==> src/rtl/cdb_arbiter_pkg.sv <==
// Shared constants and helpers for the Common Data Bus arbiter.
// Source index constants name the fixed producers on the CDB.
package cdb_arbiter_pkg;

    localparam int CDB_SRC_ALU = 0;
    localparam int CDB_SRC_LSB = 1;

    localparam logic TRUE  = 1'b1;
    localparam logic FALSE = 1'b0;

    typedef enum logic [0:0] {
        SRC_ALU = 1'b0,
        SRC_LSB = 1'b1
    } cdb_src_e;

    // Width of a source index; at least one bit even for a single source.
    function automatic int cdb_idx_w(input int n);
        return (n > 1) ? $clog2(n) : 1;
    endfunction

endpackage

==> src/rtl/cdb_src_fifo.sv <==
// Per-source result FIFO: absorbs results that lose CDB arbitration.
// Pointers carry one extra wrap bit so full and empty are distinguishable.
module cdb_src_fifo
    import cdb_arbiter_pkg::*;
#(
    parameter int DEPTH = 2,
    parameter int WIDTH = 36
) (
    input  logic             clk,
    input  logic             rst,
    input  logic             clear_i,
    input  logic             push_i,
    input  logic             pop_i,
    input  logic [WIDTH-1:0] wdata_i,
    output logic [WIDTH-1:0] rdata_o,
    output logic             full_o,
    output logic             empty_o
);

    localparam int AW = $clog2(DEPTH);

    logic [AW:0]      wptr_q;
    logic [AW:0]      rptr_q;
    logic [WIDTH-1:0] mem_q [DEPTH];
    logic             push_ok;
    logic             pop_ok;

    assign push_ok = push_i && !full_o && !clear_i;
    assign pop_ok  = pop_i && !empty_o && !clear_i;

    // Pointer update; clear discards every buffered entry.
    always_ff @(posedge clk or posedge rst) begin
        if (rst) begin
            wptr_q <= '0;
            rptr_q <= '0;
        end else if (clear_i) begin
            wptr_q <= '0;
            rptr_q <= '0;
        end else begin
            if (push_ok) wptr_q <= wptr_q + 1'b1;
            if (pop_ok)  rptr_q <= rptr_q + 1'b1;
        end
    end

    // Entry storage; no reset needed since pointers qualify contents.
    always_ff @(posedge clk) begin
        if (push_ok) mem_q[wptr_q[AW-1:0]] <= wdata_i;
    end

    assign rdata_o = mem_q[rptr_q[AW-1:0]];
    assign empty_o = (wptr_q == rptr_q);
    assign full_o  = (wptr_q[AW] != rptr_q[AW]) && (wptr_q[AW-1:0] == rptr_q[AW-1:0]);

endmodule

==> src/rtl/cdb_arbiter.sv <==
// Common Data Bus arbiter: one round-robin winner per cycle among the
// result sources, broadcast on a registered CDB.
// Optional feature macro: CDB_BYPASS_EN (empty-FIFO source may go straight
// to the broadcast register, giving 1-cycle latency).
module cdb_arbiter
    import cdb_arbiter_pkg::*;
#(
    parameter int NUM_SRC   = 2,
    parameter int DEPTH     = 2,
    parameter int ROB_TAG_W = 4,
    parameter int XLEN      = 32
) (
    input  logic                                          clk,
    input  logic                                          rst,
    input  logic                                          rdy_in,
    input  logic                                          clear_in,
    input  logic [NUM_SRC-1:0]                            src_valid_in,
    input  logic [NUM_SRC*ROB_TAG_W-1:0]                  src_tag_in,
    input  logic [NUM_SRC*XLEN-1:0]                       src_value_in,
    output logic [NUM_SRC-1:0]                            src_ready_out,
    output logic                                          cdb_valid_out,
    output logic [ROB_TAG_W-1:0]                          cdb_tag_out,
    output logic [XLEN-1:0]                               cdb_value_out,
    output logic [((NUM_SRC > 1) ? $clog2(NUM_SRC) : 1)-1:0] cdb_src_out
);

    localparam int SW = cdb_idx_w(NUM_SRC);
    localparam int EW = ROB_TAG_W + XLEN;

    logic [EW-1:0]        in_entry [NUM_SRC];
    logic [EW-1:0]        head     [NUM_SRC];
    logic [NUM_SRC-1:0]   full;
    logic [NUM_SRC-1:0]   empty;
    logic [NUM_SRC-1:0]   push;
    logic [NUM_SRC-1:0]   pop;
    logic [NUM_SRC-1:0]   cand;
    logic                 advance;
    logic                 grant_vld;
    logic [SW-1:0]        grant_idx;
    logic [EW-1:0]        win_entry;
    logic                 win_bypass;

    logic [SW-1:0]        rr_q;
    logic                 valid_q;
    logic [ROB_TAG_W-1:0] tag_q;
    logic [XLEN-1:0]      value_q;
    logic [SW-1:0]        src_q;

    assign advance       = rdy_in && !clear_in;
    assign src_ready_out = ~full;

    genvar g;
    generate
        for (g = 0; g < NUM_SRC; g++) begin : g_src
            assign in_entry[g] = {src_tag_in[g*ROB_TAG_W +: ROB_TAG_W],
                                  src_value_in[g*XLEN +: XLEN]};

            cdb_src_fifo #(
                .DEPTH (DEPTH),
                .WIDTH (EW)
            ) u_fifo (
                .clk     (clk),
                .rst     (rst),
                .clear_i (clear_in),
                .push_i  (push[g]),
                .pop_i   (pop[g]),
                .wdata_i (in_entry[g]),
                .rdata_o (head[g]),
                .full_o  (full[g]),
                .empty_o (empty[g])
            );
        end
    endgenerate

    // Candidate set: buffered sources, plus idle sources presenting a result when bypass is built in.
    always_comb begin
        for (int unsigned i = 0; i < NUM_SRC; i++) begin
`ifdef CDB_BYPASS_EN
            cand[i] = !empty[i] || (src_valid_in[i] && !full[i]);
`else
            cand[i] = !empty[i];
`endif
        end
    end

    // Round-robin search starting just after the last winner.
    always_comb begin
        int unsigned idx;
        idx       = 0;
        grant_vld = 1'b0;
        grant_idx = '0;
        for (int unsigned k = 1; k <= NUM_SRC; k++) begin
            idx = (int'(rr_q) + k) % NUM_SRC;
            if (!grant_vld && cand[idx]) begin
                grant_vld = 1'b1;
                grant_idx = SW'(idx);
            end
        end
    end

    // Winner data and FIFO strobes; a bypassed result is never written to its FIFO.
    always_comb begin
        win_entry  = head[grant_idx];
        win_bypass = 1'b0;
`ifdef CDB_BYPASS_EN
        if (empty[grant_idx]) begin
            win_entry  = in_entry[grant_idx];
            win_bypass = 1'b1;
        end
`endif
        for (int unsigned i = 0; i < NUM_SRC; i++) begin
            pop[i]  = advance && grant_vld && (grant_idx == SW'(i)) && !empty[i];
            push[i] = advance && src_valid_in[i] && !full[i]
                      && !(grant_vld && (grant_idx == SW'(i)) && win_bypass);
        end
    end

    // Broadcast register and round-robin pointer; clear wins over rdy.
    always_ff @(posedge clk or posedge rst) begin
        if (rst) begin
            valid_q <= 1'b0;
            tag_q   <= '0;
            value_q <= '0;
            src_q   <= '0;
            rr_q    <= SW'(NUM_SRC - 1);
        end else if (clear_in) begin
            valid_q <= 1'b0;
        end else if (rdy_in) begin
            valid_q <= grant_vld;
            if (grant_vld) begin
                tag_q   <= win_entry[EW-1:XLEN];
                value_q <= win_entry[XLEN-1:0];
                src_q   <= grant_idx;
                rr_q    <= grant_idx;
            end
        end
    end

    assign cdb_valid_out = valid_q;
    assign cdb_tag_out   = tag_q;
    assign cdb_value_out = value_q;
    assign cdb_src_out   = src_q;

endmodule

==> config.mk <==
export PLATFORM = ihp-sg13g2
export DESIGN_NAME = cdb_arbiter
export DESIGN_NICKNAME = d
export VERILOG_FILES = /design/src/rtl/cdb_arbiter_pkg.sv /design/src/rtl/cdb_src_fifo.sv /design/src/rtl/cdb_arbiter.sv
export SDC_FILE = /design/constraint.sdc
export NUM_CORES = 1
export LEC_CHECK = 0
export BUFFER_PORTS_ARGS = -buffer_cell sg13g2_buf_2
export CORE_UTILIZATION = 29
export CTS_CLUSTER_DIAMETER = 50
export DETAILED_ROUTE_END_ITERATION = 12
export HOLD_SLACK_MARGIN = 0.1
export PLACE_DENSITY_LB_ADDON = 0.08
export SYNTH_ARGS = -nofsm -noshare
export SYNTH_HDL_FRONTEND = slang
export SYNTH_SLANG_ARGS = --single-unit
==> constraint.sdc <==
create_clock -name clk -period 2.3 [get_ports clk]
set_input_delay 0.23 -clock clk [delete_from_list [all_inputs] [get_ports clk]]
set_output_delay 0.23 -clock clk [all_outputs]
set_load 0.01 [all_outputs]
* Yosys cells after proc, flatten, opt, wreduce, memory -nomap -nowiden
Memories as Yosys holds them, arrays and structs flattened.
Index checks and enable logic that the tools add are counted.
** Storage, ports and cells
- Register bits after elaboration :: 47
- Memory bits (writable) :: 144
- Bits of input ports :: 78
- Output and inout port bits :: 40
- Word-level logic and storage cells :: 88
- Memories :: 2
** Operators by class
- $add $sub $neg :: 6
- $lt $le $gt $ge :: 3
- Equal/unequal tests :: 6
- Mux-type cells :: 25
- Bitwise gates (word level) :: 4
- Reduce and logical (&&, ||, !) cells :: 33
** Memory list
- g_src[0].u_fifo.mem_q :: words 2, bits a word 36, read ports 1, clocked after memory_dff 0, write ports 1, RTL line cdb_src_fifo.sv:24 : logic [WIDTH-1:0] mem_q [DEPTH];
- g_src[1].u_fifo.mem_q :: words 2, bits a word 36, read ports 1, clocked after memory_dff 0, write ports 1, RTL line cdb_src_fifo.sv:24
** Operators with widths (number)
- 36-bit 2-to-1 mux :: 3
- 1-bit logical AND :: 21
- 2-bit 2-to-1 mux :: 8
- 1-bit 2-to-1 mux :: 14
- 2-bit nonzero test :: 5
- 2-bit by 1-bit adder with 2-bit output, second input constant :: 4
- 1-bit zero test :: 6
- 2-bit equality test :: 2
- 1-bit by 2-bit < comparator with 1-bit output, second input constant :: 2
- 3-bit AND reduction :: 1
- 1-bit adder, second input constant :: 2
- 1-bit equality test :: 2
- 2-bit greater-or-equal comparator, second input constant :: 1
- 1-bit inequality test :: 2
- 1-bit NOT :: 2
- 1-bit NOT with 2-bit output :: 1
- 2-bit NOT :: 1

* Longest topological paths before layout
Gate-level depths: netlist of run 1.
- Depth after elaboration :: 15
- Depth in mapped cells :: 8
- Depth with buffers taken out :: 4

* By module
A second synthesis of run 1 with hierarchy kept.
** Unflattened totals
- Cells, all modules :: 693
- Area total of the unflattened synthesis :: 16730.6 µm²
** Modules (own cells, without submodules)
- cdb_src_fifo :: times used 2, cells an instance 230, area an instance 6354.0 µm², seq. area each 3723.1 µm²
- cdb_arbiter :: times used 1, cells an instance 233, area an instance 4022.5 µm², seq. area each 1910.6 µm²

* Worst setup path before layout of run 1
Ideal clock, no wire load.
- Kind :: input to register
- Start :: input clear_in
- End :: memory g_src[1].u_fifo.mem_q[1][10]
- Setup time :: 118 ps
- Arrival :: 963 ps
- Data required time :: 2182 ps
- Slack :: 1219 ps
- Stages on the path :: 7
- Path buffers :: 3
- Path through :: buf_4 -> nand3b_1 -> a21o_1 -> or2_1 -> buf_4 -> buf_8 -> mux2_1
** On the way
- Word-level cells in the longest chain between the ends :: 8
** Ends and longest elaborated chain
- from (decl) :: RTL line cdb_arbiter.sv:16 : input logic clear_in,
- 1-bit zero test (*) :: RTL line cdb_src_fifo.sv:28, cdb_arbiter.sv:49
- 1-bit logical AND :: RTL line cdb_arbiter.sv:49 : assign advance = rdy_in && !clear_in;
- 1-bit logical AND (2 in a row) :: RTL line cdb_arbiter.sv:113 : push[i] = advance && src_valid_in[i] && !full[i]
- 1-bit logical AND :: RTL line cdb_src_fifo.sv:28 : assign push_ok = push_i && !full_o && !clear_i;
- 1-bit logical AND (*) :: RTL line cdb_src_fifo.sv:28
- 1-bit 2-to-1 mux (*) :: RTL line cdb_src_fifo.sv:47 : if (push_ok) mem_q[wptr_q[AW-1:0]] <= wdata_i;
- 1-bit 2-to-1 mux (not written as such) (*) :: RTL line cdb_src_fifo.sv:47
- to (decl) :: RTL line cdb_src_fifo.sv:24
Every way passes the cells marked *; elsewhere a longest branch is shown, timed or not.

* Worst setup path after layout of run 1
- Start :: register g_src[0].u_fifo.rptr_q[0]
- End :: register value_q[27] (netlist: cdb_value_out[27])
** On the way
- Word-level cells in the longest chain between the ends :: 12
- Elaborated cells on any way between the ends :: 18
- Classes of those cells :: eq/ne: 1; mux: 11; bitwise: 1; reduce/logical: 4; memory: 1
** Ends and longest elaborated chain
- from (decl) :: RTL line cdb_src_fifo.sv:23 : logic [AW:0] rptr_q;
- from (signal assigned) :: RTL line cdb_src_fifo.sv:41 : if (pop_ok) rptr_q <= rptr_q + 1'b1;
- 2-bit equality test :: RTL line cdb_src_fifo.sv:51 : assign empty_o = (wptr_q == rptr_q);
- 1-bit zero test :: RTL line cdb_arbiter.sv:81 : cand[i] = !empty[i];
- 1-bit 2-to-1 mux (not written as such) (2 in a row) :: RTL line cdb_arbiter.sv:94 : if (!grant_vld && cand[idx]) begin
- 1-bit 2-to-1 mux :: RTL line cdb_arbiter.sv:94
- 1-bit zero test :: RTL line cdb_arbiter.sv:94
- 1-bit logical AND :: RTL line cdb_arbiter.sv:94
- 1-bit 2-to-1 mux :: RTL line cdb_arbiter.sv:94
- 1-bit NOT with 2-bit output (not written as such) :: RTL line cdb_arbiter.sv:103 : win_entry = head[grant_idx];
- 36-bit 2-to-1 mux (not written as such) (3 in a row) :: RTL line cdb_arbiter.sv:103
- to (signal assigned) :: RTL line cdb_arbiter.sv:132 : value_q <= win_entry[XLEN-1:0];
- to (decl) :: RTL line cdb_arbiter.sv:46 : logic [XLEN-1:0] value_q;
Several ways; a longest one is shown, not always the timed one. The select of a mux whose other input is x is not followed.
A chain may end at the register's enable or synchronous reset.

==> flow_summary.toml, run 1 <==
[status]
status = "finished, violations left"
violations = "fanout limit"

[critical_path]
critPathMostFrequentCell = "buf_1"
worstPathArrival_ns = 2.01
crit_required_ns = 2.55
path_cells = "buf_2 > xnor2_1 > a21o_2 > buf_1 > buf_1 > nand4_1 > nand3_1"
crit_path_end_kind = "flop"
crit_cells = 7
cp_slowest_stage_delay_ns = 0.31
cpMaxStageDelayCell = "dfrbpq_1"
cp_max_fo = 8
critPathBufInv = 3
critPathKind = "reg2reg"
cp-start-kind = "flop"
r2r_cells = 7
critPathTopFamily = "buffers and inverters"
reg2reg_setup_slack_ns = 0.54

[synth]
yosysSeqAreaShare = 0.577
netlist_instances = 677
ys.flop_type = "dfrbpq_1"
synth_area_um2 = 16200
muxShareOfSynthArea = 0.246
avgSynthCellArea_um2 = 23.9
synth_comb_area_leader = "multiplexers"
yosys.area.top_type_share = 0.577
synth_compound_area_frac = 0.0299
ys_warn_count = 1
ys_ff_latch = 191
yosysTopAreaCell = "dfrbpq_1"
ys_types = 29
synth_xor_area_frac = 0.00537
synthSimpleGateAreaFrac = 0.0855
synthTopCellsByArea = "dfrbpq_1 (58%), mux2_1 (25%), nand3_1 (4.3%)"

[place]
io_buffers = 117
globalplace.congestion = 0.483
dp_hpwl_um = 26200

[route]
wire_per_inst_um = 31.9
vias = 6071
wl_metal4_um = 121
metal3_length_um = 16700
remaining_drc_errors = 0
ant_nets = 0
drt-pass1-iter-count = 4
drt_iter0_drc = 225
routedLengthmetal2_um = 17800
via_per_inst = 5.59
routed_wl_um = 34700

[pwr]
ir_drop_mv = 10.4
power.leakage_uw = 2.30
power_density_nw_per_um2 = 529

[sta]
fmax_mhz = 567
worst_slew_pin_slew_ns = 0.337
drv_fanout = 1
holdWs_ns = 0.194
rsz0062_at_grt = "no"
clock_skew_ns = 0.00438
final.min_clock_period_ns = 1.76
relSlewSlack = 0.866
tns_ns = 0
period_share = 0.766
setup-violations-final = 0
hold_viol_final = 0
drv_slew = 0

[final_layout]
drive_gt1_frac = 0.158
nets = 1166
antenna_cells = 0
final_common_cell = "mux2_1"
layout_common_cells = "mux2_1 (220), dfrbpq_1 (191), tiehi (144)"
area_growth_syn_to_layout_pct = 28.2

[cts]
clkSlewWorstSetupHoldPaths_ns = 0.03
cts.sinks = 191
cts_buffers = 49
cts_max_path_buffers = 3
htreeDepth = 5
clock_latency_ns = 0.37
cts_tree = "done"
cts_setup_buffers = 0
root_buffer = "buf_8"

[floorplan]
chipWidth_um = 271
die_area_um2 = 73700
core.rowCount = 62
start_util = 0.293
fp.coreArea_um2 = 55300
io_pins = 118
tap_cells = 0
chipHeight_um = 271

[global_route]
use_metal4 = 0
grtUsagemetal2 = 0.143
grt-busiest-layer = "Metal2"
gr-usage-all-layers = 0.0630
grt_first_pass_wirelength_um = 52000
grt_pass1_vias = 6976
grtUsagemetal3 = 0.111
grt.overflow.total = 0
grt_max_degree = 17
antenna_found_initial = 0

[hold_path]
min_path_type = "in2reg"
hold_depth = 5

[job]
maxCapViolCount = 0
## cell type report
| cell class | instances | area, um^2 |
|---|---|---|
| sequential | 191 | 9360 |
| timing repair buffer | 275 | 2890 |
| tie | 144 | 1050 |
| fill | 3446 | 34600 |
| clock buffer | 49 | 1500 |
| multi-input combinational | 421 | 5950 |
| inverter | 6 | 32.7 |
| clock inverter | 1 | 5.44 |
## stage by stage
| step | cells | setup slack [ns] | utilization | instance area, um^2 | total power, uW |
|---|---|---|---|---|---|
| final | 1087 | 0.537 | 0.376 | 20800 | 11000 |
| after global placement | 963 | 0.588 | 0.326 | 18100 | 7870 |
| after CTS | 1087 | 0.508 | 0.376 | 20800 | 11100 |
| after detailed placement | 963 | 0.524 | 0.326 | 18100 | 7870 |
| after global routing | 1087 | 0.363 | 0.376 | 20800 | 11500 |
| after floorplan | 820 | 1.04 | - | 17200 | 7220 |
## worst reg2reg max path: stages (launching register included)
cell and delay, ns:
dfrbpq_1 0.31, buf_2 0.23, xnor2_1 0.20, a21o_2 0.21, buf_1 0.24, buf_1 0.24
nand4_1 0.16, nand3_1 0.06
## per-layer routing
metal   up-vias  share of wire
Metal2     2742           0.51
Metal1     3292              -
Metal4        2         0.0035
Metal5        -       0.000029
Metal3       35           0.48
## kinds of logic (layout without fill, tap and decap cells)
family                 Yosys count  count (layout)
XOR/XNOR                         6               6
buffers and inverters           64             331
AND/OR/NAND/NOR                145             145
flip-flops                     191             191
multiplexers                   220             220
other                            1             144
AO/OA/AOI/OAI                   50              50
## final timing paths
path / start / end
setup reg to reg: g_src[0].u_fifo.rptr_q[0]$_DFFE_PP0P_ / cdb_value_out[27]$_DFFE_PP0P_
setup / recovery: g_src[0].u_fifo.rptr_q[0]$_DFFE_PP0P_ / cdb_value_out[27]$_DFFE_PP0P_
hold / removal: src_valid_in[1] / g_src[1].u_fifo.wptr_q[0]$_DFFE_PP0P_
min in group asynchronous: rst / cdb_value_out[13]$_DFFE_PP0P_
max in group asynchronous: rst / cdb_tag_out[1]$_DFFE_PP0P_
hold reg to reg: cdb_valid_out$_DFFE_PP0P_ / cdb_valid_out$_DFFE_PP0P_
## power by group
part,total (uW),internal [uW],switching (uW)
logic,1740,964,778
registers,6120,5750,365
clock network,3130,2070,1060
## synthesized netlist by cell type, types with 3 or more instances
cell type	n
buf_8	19
nor2_1	7
xnor2_1	4
nor2b_1	3
dfrbpq_1	191
nand2_1	7
inv_1	6
mux2_1	220
nand4_1	37
o21ai_1	40
nand2b_1	3
buf_2	8
buf_4	11
buf_1	19
a21o_1	4
nand3_1	76
a21oi_1	3
## state kept, by name (all words and copies together), names as in the netlist
| register | cells |
|---|---|
| cdb_tag_out | 4 |
| rr_q | 1 |
| g_src.u_fifo.mem_q | 144 |
| cdb_src_out | 1 |
| cdb_valid_out | 1 |
| g_src.u_fifo.wptr_q | 4 |
| cdb_value_out | 32 |
| g_src.u_fifo.rptr_q | 4 |
## what timing repair did
action,4_1_cts,5_1_grt
endpoints found under the hold margin,146,0
hold buffers,74,0
resized for setup,0,0
Note: power is estimated with default switching activity, not from simulation.
==> run 2, diff against run 1 <==
- clock period: 2.3 -> 1.65 ns (I/O delays scaled with it)
==> run 2 against run 1 <==
Net effect:
- non-clock buffer count is 5 higher
- total power is 39% higher
- the run still ends with fanout limit unresolved
- cell count is 0.46% higher
- combinational power is 39% higher
- via count is 0.63% lower
- clock-buffer cell count stayed put
- design area is 0.44% higher
- clock power is 39% higher
- first-iteration DRC count is 4.0% lower
- critical path type unchanged
- sequential cell count stayed put
- worst hold slack worse by 0.030 ns
- sequential share of layout area is 0.20 points lower
==> flow_summary.toml, run 2 (synthesis results as in run 1) <==
[floorplan]
start_util = 0.293
io_pins = 118
die_area_um2 = 73700
tap_cells = 0
chipWidth_um = 271
fp.coreArea_um2 = 55300
chipHeight_um = 271
core.rowCount = 62

[sta]
drv_slew = 0
final.min_clock_period_ns = 1.38
relSlewSlack = 0.885
hold_viol_final = 0
tns_ns = 0
clock_skew_ns = 0.00802
period_share = 0.837
worst_slew_pin_slew_ns = 0.287
setup-violations-final = 0
worst_slack_ns = 0.268
drv_fanout = 1
fmax_mhz = 724
rsz0062_at_grt = "no"

[global_route]
grt_pass1_vias = 6773
gr-usage-all-layers = 0.0610
grt-busiest-layer = "Metal2"
use_metal4 = 0
grtUsagemetal2 = 0.138
grt.overflow.total = 0
grt_max_degree = 17
antenna_found_initial = 0
grtUsagemetal3 = 0.108
grt_first_pass_wirelength_um = 50000

[place]
dp_slack_ns = 0.282
globalplace.congestion = 0.486
dp_hpwl_um = 26100
io_buffers = 117

[final_layout]
largest_reg_flops = 144
antenna_cells = 0
layout_common_cells = "mux2_1 (220), dfrbpq_1 (191), tiehi (144)"
drive_gt1_frac = 0.171
finish.utilization = 0.377
final_common_cell = "mux2_1"
area_growth_syn_to_layout_pct = 28.8
nets = 1171

[route]
drt_iter0_drc = 216
via_per_inst = 5.52
wire_per_inst_um = 31.1
remaining_drc_errors = 0
drt-pass1-iter-count = 4
ant_nets = 0
routed_wl_um = 34000
vias = 6033

[cts]
cts_buffers = 49
cts_setup_buffers = 0
cts_tree = "done"
cts_max_path_buffers = 3
htreeDepth = 5
clock_latency_ns = 0.38
holdBufCountCts = 74
cts-resized-gates = 0
root_buffer = "buf_8"
clkSlewWorstSetupHoldPaths_ns = 0.03
cts.sinks = 191

[critical_path]
cp_max_fo = 8
cpMaxStageDelayCell = "buf_1"
critPathKind = "reg2reg"
cp_slowest_stage_delay_ns = 0.27
crit_path_end_kind = "flop"
cp-start-kind = "flop"
path_cells = "xor2_1 > a21o_1 > or2_1 > buf_1 > mux2_1"
crit_required_ns = 1.90
worstPathArrival_ns = 1.64

[job]
maxCapViolCount = 0

[pwr]
swShare = 0.199
power.leakage_uw = 2.29
comb_power_share = 0.158
power_density_nw_per_um2 = 733
ir_drop_mv = 10.5
clock_power_share = 0.284
pwr-share-seq = 0.558
p_sw_uw = 3050
intPower_uw = 12300

[status]
violations = "fanout limit"
status = "finished, violations left"

[hold_path]
min_path_type = "in2reg"
run 2: cell types whose count changed in the layout (fill, tap and decap cells not counted):
cell and change:
buf_8 +2, buf_2 +13, buf_1 -10
run 2: layout make-up:
type,count,area (um^2)
fill,3456,34500
sequential,191,9360
multi-input combinational,421,5950
timing repair buffer,280,2990
clock buffer,49,1500
tie,144,1050
inverter,6,32.7
clock inverter,1,5.44
run 2: worst paths after layout:
path                                                        from                                    end  slack [ns]  cells past startpoint
hold reg to reg            g_src[0].u_fifo.mem_q[0][4]$_DFFE_PP_  g_src[0].u_fifo.mem_q[0][4]$_DFFE_PP_        0.31                      1
min in group asynchronous                                    rst          cdb_value_out[15]$_DFFE_PP0P_        0.22                      2
setup / recovery           g_src[0].u_fifo.wptr_q[1]$_DFFE_PP0P_  g_src[0].u_fifo.mem_q[1][5]$_DFFE_PP_        0.27                      5
hold / removal                                   src_valid_in[1]  g_src[1].u_fifo.wptr_q[0]$_DFFE_PP0P_        0.16                      5
max in group asynchronous                                    rst              cdb_valid_out$_DFFE_PP0P_        0.98                      4
setup reg to reg           g_src[0].u_fifo.wptr_q[1]$_DFFE_PP0P_  g_src[0].u_fifo.mem_q[1][5]$_DFFE_PP_        0.27                      5
run 2: power groups by stage:
stage | registers (uW) | clock network (uW) | logic [uW]
2_1_floorplan | 8450 | 0 | 1610
4_1_cts | 8580 | 4440 | 2480
6_report | 8540 | 4350 | 2420
3_3_place_gp | 8640 | 0 | 2360
3_5_place_dp | 8630 | 0 | 2360
5_1_grt | 8670 | 4650 | 2700
run 2: worst max-delay path, delay by kind of cell, from the launching register on:
| family | cells | cell delay, ns |
|---|---|---|
| buffers and inverters | 1 | 0.27 |
| DFF | 1 | 0.22 |
| xor gates and xnor gates | 1 | 0.22 |
| muxes | 1 | 0.21 |
| AOI/OAI and AO/OA | 1 | 0.18 |
| and+or+nand+nor | 1 | 0.16 |
run 2: per-stage QoR:
| stage | cells | instance area, um^2 | power [uW] | hold slack [ns] |
|---|---|---|---|---|
| 4_1_cts | 1092 | 20900 | 15500 | 0.130 |
| 3_5_place_dp | 968 | 18200 | 11000 | 0.310 |
| 5_1_grt | 1092 | 20900 | 16000 | 0.144 |
| 2_1_floorplan | 820 | 17200 | 10100 | 0.294 |
| 3_3_place_gp | 968 | 18200 | 11000 | 0.308 |
| 6_report | 1092 | 20900 | 15300 | 0.164 |
run 2: metal layers:
layer,share of wire,wire length [um]
Metal2,0.51,17300
Metal3,0.48,16400
Metal4,0.0088,299
Metal5,0,0
==> run 3, diff against run 2 <==
- ABC_AREA: not set -> 1
- clock period: 1.65 -> 1.4 ns (I/O delays scaled with it)
==> run 3 against run 2 <==
Net effect:
- the run still ends with fanout limit unresolved
- design area increased by 1.1%
- total power increased by 26%
- via count increased by 15%
- synthesized cell count increased by 32%
- core utilization increased by 1.2 points
- sequential share of layout area decreased by 0.49 points
- clock-buffer cell count unchanged
- die area decreased by 0.67%
- first-iteration DRC count decreased by 5.6%
- clock power increased by 18%
- critical path depth increased by 2
- clock skew decreased by 0.00099 ns
- critical endpoint is now cdb_value_out[29]$_DFFE_PP0P_
- largest cell class unchanged
==> flow_summary.toml, run 3 <==
[route]
vias = 6965
via_per_inst = 5.23
wire_per_inst_um = 25.4
drt_iter0_drc = 204
metal3_length_um = 14800
ant_nets = 0
routedLengthmetal2_um = 18700
wl_metal4_um = 294
drt-pass1-iter-count = 4
routed_wl_um = 33800
remaining_drc_errors = 0

[place]
dp_slack_ns = 0.109
dp_hpwl_um = 26300
globalplace.congestion = 0.497
io_buffers = 117
dpl_cell_area_um2 = 18400

[floorplan]
fp.coreArea_um2 = 54200
chipHeight_um = 271
start_util = 0.297
die_area_um2 = 73200
chipWidth_um = 271
io_pins = 118
core.rowCount = 61
tap_cells = 0

[final_layout]
multiInputGateArea_um2 = 5450
nFillCells = 3443
area_growth_syn_to_layout_pct = 31.2
final_common_cell = "dfrbpq_1"
antenna_cells = 0
nets = 1411
fin_area_um2 = 21100
seq_area_um2 = 9360
layout_common_cells = "dfrbpq_1 (191), nand2_1 (188), o21ai_1 (147)"
drive_gt1_frac = 0.152
largest_reg_flops = 144

[global_route]
antenna_found_initial = 0
grt_pass1_vias = 7632
grt_first_pass_wirelength_um = 51700
grt_max_degree = 17
gr-usage-all-layers = 0.0618
grt.overflow.total = 0

[critical_path]
critPathMostFrequentCell = "buf_1"
critPathKind = "reg2reg"
regToRegEndpoint = "cdb_value_out[29]$_DFFE_PP0P_"
worstPathArrival_ns = 1.49
crit_required_ns = 1.65
critPathTopFamily = "buffers and inverters"
cp_slowest_stage_delay_ns = 0.20
crit_path_end_kind = "flop"
cp_max_fo = 8
reg2reg_from = "g_src[1].u_fifo.wptr_q[0]$_DFFE_PP0P_"
reg2reg_setup_slack_ns = 0.16
critPathBufInv = 3
cpMaxStageDelayCell = "dfrbpq_1"
r2r_cells = 7
cp-start-kind = "flop"
path_cells = "xnor2_1 > nand2_2 > buf_1 > buf_1 > buf_1 > nand4_1 > nand3_1"

[sta]
setup-violations-final = 0
final.min_clock_period_ns = 1.24
drv_fanout = 1
fmax_mhz = 808
relSlewSlack = 0.897
drv_slew = 0
hold_viol_final = 0
worst_slew_pin_slew_ns = 0.257
period_share = 0.884
rsz0062_at_grt = "no"
tns_ns = 0
worst_slack_ns = 0.162
holdWs_ns = 0.133
clock_skew_ns = 0.00703

[synth]
synth_area_um2 = 16100
ys_ff_latch = 191
ys.flop_type = "dfrbpq_1"
yosys.area.top_type_share = 0.582
avgSynthCellArea_um2 = 18.0
yosysTopAreaCell = "dfrbpq_1"
ys_types = 24
netlist_instances = 894
synthTopCellsByArea = "dfrbpq_1 (58%), nand2_1 (8.5%), o21ai_1 (8.3%)"
ys_warn_count = 1
yosysMostFrequentCell = "dfrbpq_1"
yosysSeqAreaShare = 0.582
netlist_top_cells_count = "dfrbpq_1 (191), nand2_1 (188), o21ai_1 (147)"

[cts]
root_buffer = "buf_8"
clock_latency_ns = 0.38
cts.sinks = 191
clkSlewWorstSetupHoldPaths_ns = 0.03
htreeDepth = 5
cts_max_path_buffers = 3
cts_tree = "done"
cts-resized-gates = 0
cts_buffers = 49

[pwr]
ir_drop_mv = 15.6
power.leakage_uw = 2.19
power_density_nw_per_um2 = 912

[hold_path]
min_path_type = "in2async"

[status]
violations = "fanout limit"
status = "finished, violations left"

[job]
maxCapViolCount = 0
## run 3: changes by cell type after synthesis, sizes merged, moves of 6 or more
| cell | change |
|---|---|
| buf | +9 |
| inv | +77 |
| mux2 | -148 |
| o21ai | +107 |
| nand3 | +6 |
| nand2 | +184 |
## run 3: cell type report
class | instances | share of cell area
clock buffers | 49 | 0.0712
inverters | 83 | 0.0217
clock inverters | 1 | 0.000258
tie cells | 144 | 0.0495
multi-input cells | 552 | 0.258
flip-flops and latches | 191 | 0.443
repair buffers | 312 | 0.156
## run 3: power breakdown
part | internal, uW | switching, uW
Combinational | 1820 | 1900
Clock | 3390 | 1730
Sequential | 9790 | 624
## run 3: logic make-up after synthesis
kind of cell	synth area share
buffers and inverters	0.0791
AOI/OAI and AO/OA	0.0858
DFF	0.582
xor gates and xnor gates	0.00722
other	0.000451
and+or+nand+nor	0.165
muxes	0.0812
## run 3: repair_timing
item | 4_1_cts | 5_1_grt
hold buffers | 74 | 0
setup endpoints to repair | 0 | 13
hold endpoints to repair | 148 | 0
setup buffers | 0 | 2
## run 3: metal layers
layer   vias to the layer above  GRT usage  share of wire
Metal5                        -          0              0
Metal4                        0          0         0.0087
Metal3                       31      0.100           0.44
Metal2                     3059      0.152           0.55
Metal1                     3875          -              -
## run 3: worst max path at each step
stage / from / to / slack, ns / cells after the start
6_report: g_src[1].u_fifo.wptr_q[0]$_DFFE_PP0P_ / cdb_value_out[29]$_DFFE_PP0P_ / 0.16 / 7
3_5_place_dp: rdy_in / g_src[0].u_fifo.mem_q[0][21]$_DFFE_PP_ / 0.11 / 9
4_1_cts: g_src[1].u_fifo.wptr_q[0]$_DFFE_PP0P_ / cdb_value_out[26]$_DFFE_PP0P_ / 0.11 / 8
5_1_grt: g_src[0].u_fifo.rptr_q[1]$_DFFE_PP0P_ / cdb_value_out[23]$_DFFE_PP0P_ / 0.04 / 8
3_3_place_gp: g_src[1].u_fifo.wptr_q[0]$_DFFE_PP0P_ / cdb_value_out[26]$_DFFE_PP0P_ / 0.12 / 8
2_1_floorplan: rst / cdb_src_out$_DFFE_PP0P_ / 0.23 / 1
## run 3: stage by stage
stage / utilization / power (uW) / instances
finish: 0.389 / 19300 / 1332
global route: 0.389 / 20300 / 1332
CTS: 0.389 / 19500 / 1330
floorplan: - / 12700 / 1037
detailed placement: 0.339 / 14200 / 1206
global placement: 0.339 / 14100 / 1206
